### config.mk
export PLATFORM = asap7
export DESIGN_NAME = icon_sched
export DESIGN_NICKNAME = d
export VERILOG_FILES = /design/src/rtl/icon_sched.sv
export SDC_FILE = /design/constraint.sdc
export NUM_CORES = 1
export LEC_CHECK = 0
export BUFFER_PORTS_ARGS = -buffer_cell BUFx2_ASAP7_75t_R
export CAP_MARGIN = 20
export CORE_ASPECT_RATIO = 1.5
export CORE_UTILIZATION = 40
export CORNER = WC
export CTS_CLUSTER_SIZE = 30
export DETAILED_ROUTE_END_ITERATION = 6
export MAX_ROUTING_LAYER = M5
export PLACE_DENSITY = 0.71
export SYNTH_ARGS = -nofsm -noshare
export SYNTH_HDL_FRONTEND = slang
export SYNTH_SLANG_ARGS = --single-unit
export TNS_END_PERCENT = 20
### constraint.sdc
# times in ps, capacitances in fF
create_clock -name i_clk -period 540 [get_ports i_clk]
set_input_delay 0 -clock i_clk [delete_from_list [all_inputs] [get_ports i_clk]]
set_output_delay 0 -clock i_clk [all_outputs]
set_load 3 [all_outputs]
### src/rtl/icon_sched.sv
// ---------------------------------------------------------------------------
// icon_sched -- two-lane issue scheduler in front of an interconnect switch node.
//
// Each lane owns a single hold register. A request is accepted when the lane
// is empty, or when the entry it currently holds is being issued in the same
// cycle. Held entries are issued on their own lane, one cycle after they are
// granted. The downstream switch node steers on address bit STAGE. Two held
// entries that would take the same switch output are in conflict. A 1-bit
// round-robin pointer then decides which lane goes first, and the other lane
// waits one cycle. The switch node applies no backpressure, so an issued
// entry is final.
//
// Ports
//   i_clk, i_rst                 clock, synchronous active-high reset
//   i_req_valid_n/addr_n/data_n  request from lane n (n = 0, 1)
//   o_req_ready_n                lane n accepts when high together with valid
//   o_valid_n/addr_n/data_n      registered issue toward the switch node
//   i_clr_cnt                    clear the conflict counter (beats increment)
//   o_conflict_cnt               saturating count of conflict cycles
// ---------------------------------------------------------------------------
module icon_sched #(
   parameter int DATA_W = 1,
   parameter int ADDR_W = 9,
   parameter int STAGE  = 8,
   parameter int CNT_W  = 16
) (
   input  logic              i_clk,
   input  logic              i_rst,
   input  logic              i_req_valid_0,
   input  logic [ADDR_W-1:0] i_req_addr_0,
   input  logic [DATA_W-1:0] i_req_data_0,
   output logic              o_req_ready_0,
   input  logic              i_req_valid_1,
   input  logic [ADDR_W-1:0] i_req_addr_1,
   input  logic [DATA_W-1:0] i_req_data_1,
   output logic              o_req_ready_1,
   output logic              o_valid_0,
   output logic [ADDR_W-1:0] o_addr_0,
   output logic [DATA_W-1:0] o_data_0,
   output logic              o_valid_1,
   output logic [ADDR_W-1:0] o_addr_1,
   output logic [DATA_W-1:0] o_data_1,
   input  logic              i_clr_cnt,
   output logic [CNT_W-1:0]  o_conflict_cnt
);

   typedef enum logic {
      LANE_EMPTY = 1'b0,
      LANE_FULL  = 1'b1
   } lane_state_t;

   // Lane-indexed views of the flat port list.
   logic [1:0]        w_req_valid;
   logic [ADDR_W-1:0] w_req_addr [2];
   logic [DATA_W-1:0] w_req_data [2];
   logic [1:0]        w_ready;
   logic [1:0]        w_hold_v;
   logic [1:0]        w_hold_sel;   // held address bit STAGE, per lane
   logic [1:0]        w_grant;
   logic              w_conflict;
   logic [1:0]        w_issue_v;
   logic [ADDR_W-1:0] w_issue_addr [2];
   logic [DATA_W-1:0] w_issue_data [2];

   logic              r_rr;
   logic [CNT_W-1:0]  r_conflict_cnt;

   assign w_req_valid   = {i_req_valid_1, i_req_valid_0};
   assign w_req_addr[0] = i_req_addr_0;
   assign w_req_addr[1] = i_req_addr_1;
   assign w_req_data[0] = i_req_data_0;
   assign w_req_data[1] = i_req_data_1;

   // --------------------------------------------------------------------
   // Arbitration. By default every held entry is granted. That already
   // covers the "both, no conflict", "only one" and "none" cases. A conflict
   // narrows the grant to the round-robin lane.
   // --------------------------------------------------------------------
   always_comb begin
      w_conflict = w_hold_v[0] & w_hold_v[1] & (w_hold_sel[0] == w_hold_sel[1]);
      w_grant    = w_hold_v;
      if (w_conflict) begin
         w_grant = r_rr ? 2'b10 : 2'b01;
      end
   end

   // Reset forces ready high so that upstream sees empty lanes. The lane
   // registers ignore any handshake in that cycle because reset wins.
   assign w_ready = ~w_hold_v | w_grant | {2{i_rst}};

   // The pointer advances only after it has served a conflict, so that the
   // other lane is favoured at the next conflict.
   always_ff @(posedge i_clk) begin
      if (i_rst) begin
         r_rr <= 1'b0;
      end else if (w_conflict) begin
         r_rr <= ~r_rr;
      end
   end

   always_ff @(posedge i_clk) begin
      if (i_rst || i_clr_cnt) begin
         r_conflict_cnt <= '0;
      end else if (w_conflict && (r_conflict_cnt != {CNT_W{1'b1}})) begin
         r_conflict_cnt <= r_conflict_cnt + 1'b1;
      end
   end

   // --------------------------------------------------------------------
   // Per-lane hold FSM and issue register.
   // --------------------------------------------------------------------
   for (genvar gi = 0; gi < 2; gi++) begin : g_lane
      lane_state_t       r_state;
      lane_state_t       w_state_next;
      logic              w_load;
      logic [ADDR_W-1:0] r_hold_addr;
      logic [DATA_W-1:0] r_hold_data;
      logic              r_issue_v;
      logic [ADDR_W-1:0] r_issue_addr;
      logic [DATA_W-1:0] r_issue_data;

      always_comb begin
         w_state_next = r_state;
         w_load       = 1'b0;
         case (r_state)
            LANE_EMPTY: begin
               if (w_req_valid[gi]) begin
                  w_state_next = LANE_FULL;
                  w_load       = 1'b1;
               end
            end
            LANE_FULL: begin
               // Refill in the same cycle the current entry leaves.
               if (w_grant[gi] && w_req_valid[gi]) begin
                  w_load = 1'b1;
               end else if (w_grant[gi]) begin
                  w_state_next = LANE_EMPTY;
               end
            end
         endcase
      end

      always_ff @(posedge i_clk) begin
         if (i_rst) begin
            r_state <= LANE_EMPTY;
         end else begin
            r_state <= w_state_next;
         end
      end

      // The payload needs no reset because it is qualified by r_state.
      always_ff @(posedge i_clk) begin
         if (w_load) begin
            r_hold_addr <= w_req_addr[gi];
            r_hold_data <= w_req_data[gi];
         end
      end

      // Issue fields keep their last value when nothing is granted.
      always_ff @(posedge i_clk) begin
         if (i_rst) begin
            r_issue_v    <= 1'b0;
            r_issue_addr <= '0;
            r_issue_data <= '0;
         end else begin
            r_issue_v <= w_grant[gi];
            if (w_grant[gi]) begin
               r_issue_addr <= r_hold_addr;
               r_issue_data <= r_hold_data;
            end
         end
      end

      assign w_hold_v[gi]     = (r_state == LANE_FULL);
      assign w_hold_sel[gi]   = r_hold_addr[STAGE];
      assign w_issue_v[gi]    = r_issue_v;
      assign w_issue_addr[gi] = r_issue_addr;
      assign w_issue_data[gi] = r_issue_data;
   end

   assign o_req_ready_0  = w_ready[0];
   assign o_req_ready_1  = w_ready[1];
   assign o_valid_0      = w_issue_v[0];
   assign o_addr_0       = w_issue_addr[0];
   assign o_data_0       = w_issue_data[0];
   assign o_valid_1      = w_issue_v[1];
   assign o_addr_1       = w_issue_addr[1];
   assign o_data_1       = w_issue_data[1];
   assign o_conflict_cnt = r_conflict_cnt;

endmodule

==> flow_summary.json, run 1 <==
{
  "setup-tns-final_ps": 0,
  "critPathSlowestCell": "DFFHQNx1",
  "cts_resized": 0,
  "wire_per_inst_um": 1.44,
  "worst_setup_path_end_kind": "flip-flop",
  "p_total_w": 0.000228,
  "cts_inserted_buffers": 9,
  "slowest_delay_ps": 110,
  "rsz0062_at_grt": "false",
  "ys.warnings.count": 1,
  "ant_nets": 0,
  "critical_path.startpoint": "o_conflict_cnt[14]$_SDFFE_PP0P_",
  "grt.total_usage_pct": 8.63,
  "route.m3.wl_um": 398,
  "yosys.area.top_type": "DFFHQNx1",
  "wl_um": 767,
  "hold_start": "i_rst",
  "hold_viol": 0,
  "crit_top_cell": "OR4x1",
  "synth_area_leaders": "DFFHQNx1 42%, NAND2x1 9.4%, BUFx2 6.3%",
  "io_pins": 65,
  "reg2reg_from": "o_conflict_cnt[14]$_SDFFE_PP0P_",
  "grt_pass1_wl_mm": 1.28,
  "final_util_pct": 51.3,
  "routedLengthm2_um": 282,
  "drt_pass1_iterations": 4,
  "clock-sinks": 61,
  "relSlewSlack_pct": 42.1,
  "gp_congestion": 0.545,
  "reg2reg_slack_ps": 80,
  "drive_above_1_share_pct": 51.2,
  "async_reset_ff_share_pct": 0,
  "wl_m4_um": 37,
  "antennaDiodeCount": 0,
  "path_clk_slew_ps": 34,
  "coreArea_um2": 103,
  "die_area_um2": 151,
  "fin_nets": 461,
  "postSynthCellCount": 327,
  "finalInstanceArea_um2": 53.0,
  "crit_path_cell_trace": "OR4x1 -> OR4x1 -> BUFx3 -> NAND2x1 -> AND3x2",
  "synth.distinct_cells": 31,
  "drv_cap": 0,
  "drt_iter0_markers": 62,
  "grt_pass1_vias": 2948,
  "place_area_um2": 46.0,
  "irDropWorstVdd_uv": 1010,
  "floorplan.initialDensity_pct": 40.7,
  "r2r-end": "o_conflict_cnt[0]$_SDFFE_PP0P_",
  "max_freq_mhz": 2170,
  "arrival_ps": 529,
  "min_path_type": "input port to flip-flop",
  "cts_tree": "done",
  "cp.required_ps": 609,
  "worstRegToRegCells": 5,
  "synth_nets": 352,
  "overflow": 0,
  "chipHeight_um": 14.5,
  "place_hpwl_um": 531,
  "crit_fanout": 12,
  "numPortBuffers": 64,
  "tightest_slew_ps": 185,
  "multi_input_area_um2": 18.4,
  "fillerInstances": 550,
  "p_leak_nw": 617,
  "register_area_um2": 17.8,
  "start_kind": "flip-flop",
  "h-tree-depth": 3,
  "syn_to_final_growth_pct": 26.1,
  "grt_max_degree": 23,
  "avgViaCountPerCell": 5.54,
  "skew_ps": 6.85,
  "critPathKind": "flip-flop to flip-flop",
  "syn_area_um2": 42.0,
  "ys_ff_latch": 61,
  "die_w_um": 10.4,
  "slew_viol_final": 0,
  "cp-endpoint": "o_conflict_cnt[0]$_SDFFE_PP0P_",
  "p_per_area_nw_per_um2": 4310,
  "status": "finished, final reports clean",
  "postSynthAreaPerCell_um2": 0.128,
  "routed-via-count": 2952,
  "drc": 0,
  "synth-main-ff-cell": "DFFHQNx1",
  "setup_viol": 0,
  "period_needed_ps": 460,
  "clockRootBuffer": "BUFx4",
  "fin_crit_sh_pct": 85.2,
  "clock_path_buffers": 2,
  "row_count": 46,
  "ys_seq_area_share_pct": 42.4,
  "clock_latency_ps": 92,
  "yosysTopAreaCellShare_pct": 42.4
}
-- stage by stage --
stage                     hold WS, ps  cells  worst slack, ps
after floorplan                  12.3    327              116
after detailed placement         41.7    443             85.0
after global routing             13.4    533             68.6
after CTS                       0.293    532             81.8
after global placement           41.6    443             94.4
final                            15.5    533             80.1
-- area by class of cell --
class | count | area share, %
clock inverters | 7 | 1.16
inverters | 53 | 4.38
repair buffers | 141 | 19.4
clock buffers | 9 | 1.73
flip-flops and latches | 61 | 33.6
well taps | 92 | 5.06
multi-input cells | 170 | 34.7
-- cells by family after synthesis --
group / after synthesis / share of synthesized area, %
flops: 61 / 42.4
buf+inv: 96 / 13.9
xor+xnor: 3 / 1.15
compound gates: 69 / 19.7
simple gates: 98 / 22.9
-- Yosys cell counts, drive strengths merged, types with 5 or more instances --
| master | n |
|---|---|
| AND3 | 10 |
| OR4 | 8 |
| AO21 | 8 |
| NOR3 | 5 |
| OAI21 | 7 |
| DFFHQN | 61 |
| BUF | 43 |
| OA21 | 22 |
| NAND2 | 45 |
| NOR2 | 7 |
| OA211 | 22 |
| AND2 | 7 |
| INV | 53 |
-- registers in the layout, summed over array words and instances (netlist names) --
| register | flops |
|---|---|
| g_lane.r_state | 2 |
| o_addr_0 | 9 |
| o_valid_0 | 1 |
| o_valid_1 | 1 |
| g_lane.r_hold_data | 2 |
| o_addr_1 | 9 |
| r_rr | 1 |
| o_data_0 | 1 |
| o_conflict_cnt | 16 |
| o_data_1 | 1 |
| g_lane.r_hold_addr | 18 |
-- critical path: cells and delay by family (launching register included) --
family	cells	cell delay, ps
buffers and inverters	1	65
DFF	1	110
and+or+nand+nor	4	260
-- timing repair --
| action | in CTS | in global routing |
|---|---|---|
| hold buffers | 73 | 1 |
| endpoints found under the hold margin | 34 | 1 |
| setup buffers | 0 | 0 |
-- power by group --
group          internal (W)  total [W]  switching [W]  leakage, nW
combinational     0.0000215  0.0000394      0.0000174          419
sequential         0.000113   0.000118     0.00000465          174
clock             0.0000289  0.0000712      0.0000422         24.8
total              0.000163   0.000228      0.0000643          617
-- cell usage in the layout, fill, tap and decap left out, types with 2 or more instances in the layout --
cell and n:
OAI21x1 7, OR2x2 3, OA211x2 22, AO31x2 4, XNOR2x2 2, NAND3x1 2, AND5x1 3, NAND2x1 45
AND3x2 4, OR4x1 8, OA31x2 2, OA21x2 22, OR3x1 4, NOR2x1 7, NOR3x1 5, INVx3 4
BUFx4 9, INVx1 53, AOI21x1 3, AND2x2 7, INVx5 2, AND3x1 6, DFFHQNx1 61, AO21x1 8
BUFx2 140
-- routing by layer --
metal	track usage, %	share of wire (%)	up-vias
M1	-	-	1257
M2	12.4	37	1535
M3	13.8	52	110
M4	1.86	4.8	50
M5	4.32	6.4	0
M6	-	0	0
M7	-	0	-
-- how the worst min path moves through the flow --
stage | to | slack [ps] | cells after the start
global route | o_conflict_cnt[10]$_SDFFE_PP0P_ | 13 | 5
finish | o_conflict_cnt[10]$_SDFFE_PP0P_ | 15 | 5
CTS | o_conflict_cnt[10]$_SDFFE_PP0P_ | 0.3 | 5
detailed placement | g_lane[1].r_state$_SDFF_PP0_ | 42 | 2
floorplan | g_lane[0].r_state$_SDFF_PP0_ | 12 | 2
global placement | g_lane[0].r_state$_SDFF_PP0_ | 42 | 2
Power figures use the tool's default switching activity.
==> run 2, diff against run 1 <==
- PLACE_DENSITY: 0.71 -> 0.74
- clock period: 540 -> 370 ps (I/O delays scaled with it)
==> flow_summary.json, run 2 (synthesis gave the netlist of run 1 again) <==
{
  "drive_above_1_share_pct": 55.5,
  "wl_m4_um": 44,
  "drt_pass1_iterations": 4,
  "most-common-layout-cells": "164 x BUFx2, 61 x DFFHQNx1, 52 x INVx1, 45 x NAND2x1",
  "drv_cap": 0,
  "regMostFlops": "g_lane.r_hold_addr",
  "min_path_type": "input port to flip-flop",
  "grt_max_degree": 23,
  "multi_input_area_um2": 19.1,
  "cp.required_ps": 441,
  "io_pins": 65,
  "critPathTopFamily": "compound AO/OA/AOI/OAI gates",
  "dp.cells": 468,
  "clock-sinks": 61,
  "slowest_delay_ps": 96,
  "fin_ws_ps": -6.56,
  "syn_to_final_growth_pct": 36.7,
  "register_area_um2": 17.8,
  "combPwrFrac_pct": 14.8,
  "seqPwrFrac_pct": 41.6,
  "skew_ps": 6.80,
  "hold_viol": 0,
  "clock_path_buffers": 2,
  "setup-tns-final_ps": -59.7,
  "clockRootBuffer": "BUFx4",
  "grt_pass1_wl_mm": 1.37,
  "grt.total_usage_pct": 9.17,
  "overflow": 0,
  "numPortBuffers": 64,
  "period_needed_ps": 377,
  "clock_latency_ps": 91,
  "row_count": 46,
  "tightest_slew_ps": 185,
  "wl_um": 860,
  "drt_iter0_markers": 45,
  "antennaDiodeCount": 0,
  "status": "finished with violations",
  "critPathBufInv": 1,
  "critPathKind": "flip-flop to flip-flop",
  "die_area_um2": 151,
  "path_clk_slew_ps": 32,
  "setup_viol": 13,
  "power_switching_w": 0.0000936,
  "rsz0062_at_grt": "true",
  "route.m3.wl_um": 451,
  "routedLengthm2_um": 320,
  "grt_pass1_vias": 3150,
  "p_per_area_nw_per_um2": 7180,
  "fin_nets": 494,
  "die_w_um": 10.4,
  "start_kind": "flip-flop",
  "p_clk_share_pct": 43.6,
  "crit_fanout": 21,
  "gp_congestion": 0.554,
  "p_leak_nw": 707,
  "max_freq_mhz": 2660,
  "floorplan.initialDensity_pct": 40.7,
  "coreArea_um2": 103,
  "netSwitchingFraction_pct": 22.7,
  "slew_viol_final": 0,
  "p_total_w": 0.000412,
  "crit_path_cell_trace": "XNOR2x2 -> BUFx3 -> AO31x2 -> NAND2x1 -> OA211x2",
  "final_common_cell": "BUFx2",
  "h-tree-depth": 3,
  "cts_tree": "done",
  "cts_inserted_buffers": 9,
  "critPathSlowestCell": "DFFHQNx1",
  "avgViaCountPerCell": 5.61,
  "place_hpwl_um": 557,
  "fin_crit_sh_pct": 102,
  "arrival_ps": 448,
  "relSlewSlack_pct": 42.2,
  "stdcell_count": 566,
  "drc": 0,
  "fillerInstances": 540,
  "irDropWorstVdd_uv": 2150,
  "ant_nets": 0,
  "wire_per_inst_um": 1.52,
  "violations": "setup timing",
  "worst_setup_path_end_kind": "flip-flop",
  "p_int_w": 0.000318,
  "chipHeight_um": 14.5,
  "routed-via-count": 3176,
  "largest_register_ffs": 18
}
==> run 2: layout make-up <==
cell class	count	share of cell area, %
well taps	92	4.67
flip-flops and latches	61	31.0
inverters	53	4.06
repair buffers	172	22.1
clock buffers	15	4.80
multi-input cells	172	33.2
clock inverters	1	0.127
==> run 2: timing repair <==
action                     CTS  global route
gates cloned                 0             2
pin swaps                    6             7
hold endpoints to repair    30             0
hold buffers                72             0
gates resized for setup      4             2
setup buffers                6             2
setup endpoints to repair   13            49
==> run 2: power by group through the flow <==
stage	clock network [W]	logic, W	registers (W)
after floorplan	0	0.0000393	0.000177
after global placement	0	0.0000470	0.000177
after detailed placement	0	0.0000473	0.000177
after CTS	0.000181	0.0000594	0.000171
after global routing	0.000185	0.0000643	0.000172
final	0.000180	0.0000612	0.000171
==> run 2: path summary, 6_finish.rpt <==
kind                                                    startpoint                                 end  slack [ps]  cells past startpoint
worst max register to register  g_lane[0].r_hold_addr[8]$_DFFE_PP_            o_addr_1[7]$_SDFFE_PP0P_          -7                      5
worst min register to register  g_lane[1].r_hold_addr[1]$_DFFE_PP_  g_lane[1].r_hold_addr[1]$_DFFE_PP_          95                      2
worst max-delay path            g_lane[0].r_hold_addr[8]$_DFFE_PP_            o_addr_1[7]$_SDFFE_PP0P_          -7                      5
worst min-delay path                                     i_clr_cnt     o_conflict_cnt[15]$_SDFFE_PP0P_           6                      5
==> run 2: tightest hold or removal path: stages <==
cell and delay, ps:
BUFx2 19, BUFx2 26, BUFx2 26, OR2x2 32, AOI21x1 14
==> run 2: stage by stage <==
step / setup slack, ps / utilization [%] / hold slack [ps] / cell area (um^2)
3_3_place_gp: -1.99 / 46.6 / 42.8 / 48.1
3_5_place_dp: -6.14 / 46.6 / 43.1 / 48.1
6_report: -6.56 / 55.6 / 5.98 / 57.4
5_1_grt: -17.6 / 55.6 / 3.25 / 57.4
4_1_cts: -6.78 / 54.9 / 1.48 / 56.7
2_1_floorplan: -44.5 / - / 12.3 / 42.3
==> run 2: per-layer routing <==
layer | global-route usage, % | share of wire (%)
M2 | 13.6 | 37
M3 | 14.8 | 52
M4 | 2.63 | 5.1
M5 | 3.27 | 5.1
M6 | - | 0
M7 | - | 0
==> run 3, diff against run 2 <==
- PLACE_DENSITY: 0.74 -> 0.62
- clock period: 370 -> 390 ps (I/O delays scaled with it)
==> flow_summary.json, run 3 (synthesis gave the netlist of run 1 again) <==
{
  "status": "finished, final reports clean",
  "clockRootBuffer": "BUFx4",
  "wl_m4_um": 41,
  "overflow": 0,
  "clock_path_buffers": 2,
  "min_path_type": "input port to flip-flop",
  "start_kind": "flip-flop",
  "routed-via-count": 3045,
  "routedLengthm2_um": 303,
  "drt_pass1_iterations": 4,
  "fin_nets": 483,
  "p_leak_nw": 670,
  "regMostFlops": "g_lane.r_hold_addr",
  "place_hpwl_um": 552,
  "crit_fanout": 20,
  "tightest_slew_ps": 186,
  "avgViaCountPerCell": 5.49,
  "relSlewSlack_pct": 41.8,
  "drt_iter0_markers": 33,
  "final_util_pct": 53.5,
  "numPortBuffers": 64,
  "clock_latency_ps": 90,
  "coreArea_um2": 103,
  "grt_pass1_wl_mm": 1.30,
  "hold_viol": 0,
  "critPathSlowestCell": "DFFHQNx1",
  "fin_ws_ps": 12.0,
  "syn_to_final_growth_pct": 31.6,
  "largest_register_ffs": 18,
  "max_freq_mhz": 2650,
  "cts_tree": "done",
  "irDropWorstVdd_uv": 1880,
  "drv_cap": 0,
  "gp_congestion": 0.546,
  "final_common_cell": "BUFx2",
  "arrival_ps": 450,
  "critPathKind": "flip-flop to flip-flop",
  "dr.max_layer_used": "M5",
  "crit_path_cell_trace": "XNOR2x2 -> BUFx6f -> AO31x2 -> NAND2x1 -> OA21x2 -> BUFx2",
  "cp.required_ps": 462,
  "row_count": 46,
  "wl_um": 776,
  "grt.total_usage_pct": 8.66,
  "period_needed_ps": 378,
  "setup_viol": 0,
  "drc": 0,
  "die_w_um": 10.4,
  "setup-tns-final_ps": 0,
  "h-tree-depth": 3,
  "most-common-layout-cells": "158 x BUFx2, 61 x DFFHQNx1, 53 x INVx1, 45 x NAND2x1",
  "slowest_delay_ps": 87,
  "slew_viol_final": 0,
  "die_area_um2": 151,
  "rsz0062_at_grt": "true",
  "drive_above_1_share_pct": 53.6,
  "path_clk_slew_ps": 34,
  "antennaDiodeCount": 0,
  "grt_pass1_vias": 3040,
  "p_per_area_nw_per_um2": 6240,
  "route.m3.wl_um": 394,
  "io_pins": 65,
  "fin_crit_sh_pct": 96.9,
  "grt_max_degree": 23,
  "ant_nets": 0,
  "skew_ps": 6.29,
  "chipHeight_um": 14.5,
  "floorplan.initialDensity_pct": 40.7,
  "wire_per_inst_um": 1.40,
  "worst_setup_path_end_kind": "flip-flop",
  "cts_inserted_buffers": 9,
  "post-place-ws_ps": 16.0,
  "clock-sinks": 61
}
-- run 3: final cells by class --
type                            count  area (um^2)
Sequential cell                    61         17.8
Tap cell                           92         2.68
Clock inverter                      3        0.277
Inverter                           53         2.32
Multi-Input combinational cell    170         18.4
Timing Repair Buffer              163         12.1
Clock buffer                       13         1.75
Fill cell                         595         48.0
-- run 3: power breakdown --
part / internal, W / total, W / switching [W] / leakage, nW
sequential: 0.000156 / 0.000163 / 0.00000592 / 174
clock: 0.0000699 / 0.000125 / 0.0000553 / 36.4
combinational: 0.0000315 / 0.0000570 / 0.0000251 / 460
-- run 3: worst max-delay path: cells and delay by family, from the launching register on --
kind	cells	cell delay [ps]
flip-flops	1	87
AO/OA/AOI/OAI	2	108
AND/OR/NAND/NOR	1	33
XOR/XNOR	1	65
buffers and inverters	2	60
-- run 3: final timing paths --
path	start	end	slack, ps	cells past startpoint
min reg2reg	o_conflict_cnt[15]$_SDFFE_PP0P_	o_conflict_cnt[15]$_SDFFE_PP0P_	85	1
max	g_lane[0].r_hold_addr[8]$_DFFE_PP_	g_lane[0].r_hold_addr[4]$_DFFE_PP_	12	6
max reg2reg	g_lane[0].r_hold_addr[8]$_DFFE_PP_	g_lane[0].r_hold_addr[4]$_DFFE_PP_	12	6
min	i_clr_cnt	o_conflict_cnt[10]$_SDFFE_PP0P_	6	5
-- run 3: layer usage --
metal	up-vias	track usage (%)
M3	118	13.9
M2	1581	13.2
M4	46	2.10
M6	0	-
M5	0	3.22
M7	-	-
M1	1300	-
-- run 3: metrics by stage --
stage / cells / cell area [um^2] / power [W] / hold slack (ps)
6_report: 555 / 55.3 / 0.000345 / 5.69
5_1_grt: 555 / 55.3 / 0.000355 / 3.86
4_1_cts: 552 / 55.0 / 0.000346 / 2.30
3_5_place_dp: 462 / 47.5 / 0.000212 / 41.8
3_3_place_gp: 462 / 47.5 / 0.000212 / 41.1
2_1_floorplan: 327 / 42.0 / 0.000205 / 12.3
-- run 3: timing repair --
item	CTS	global route
setup endpoints to repair	2	22
setup buffers	1	3
pin swaps	0	2
endpoints found under the hold margin	29	0
gates resized for setup	4	2
hold buffers	73	0
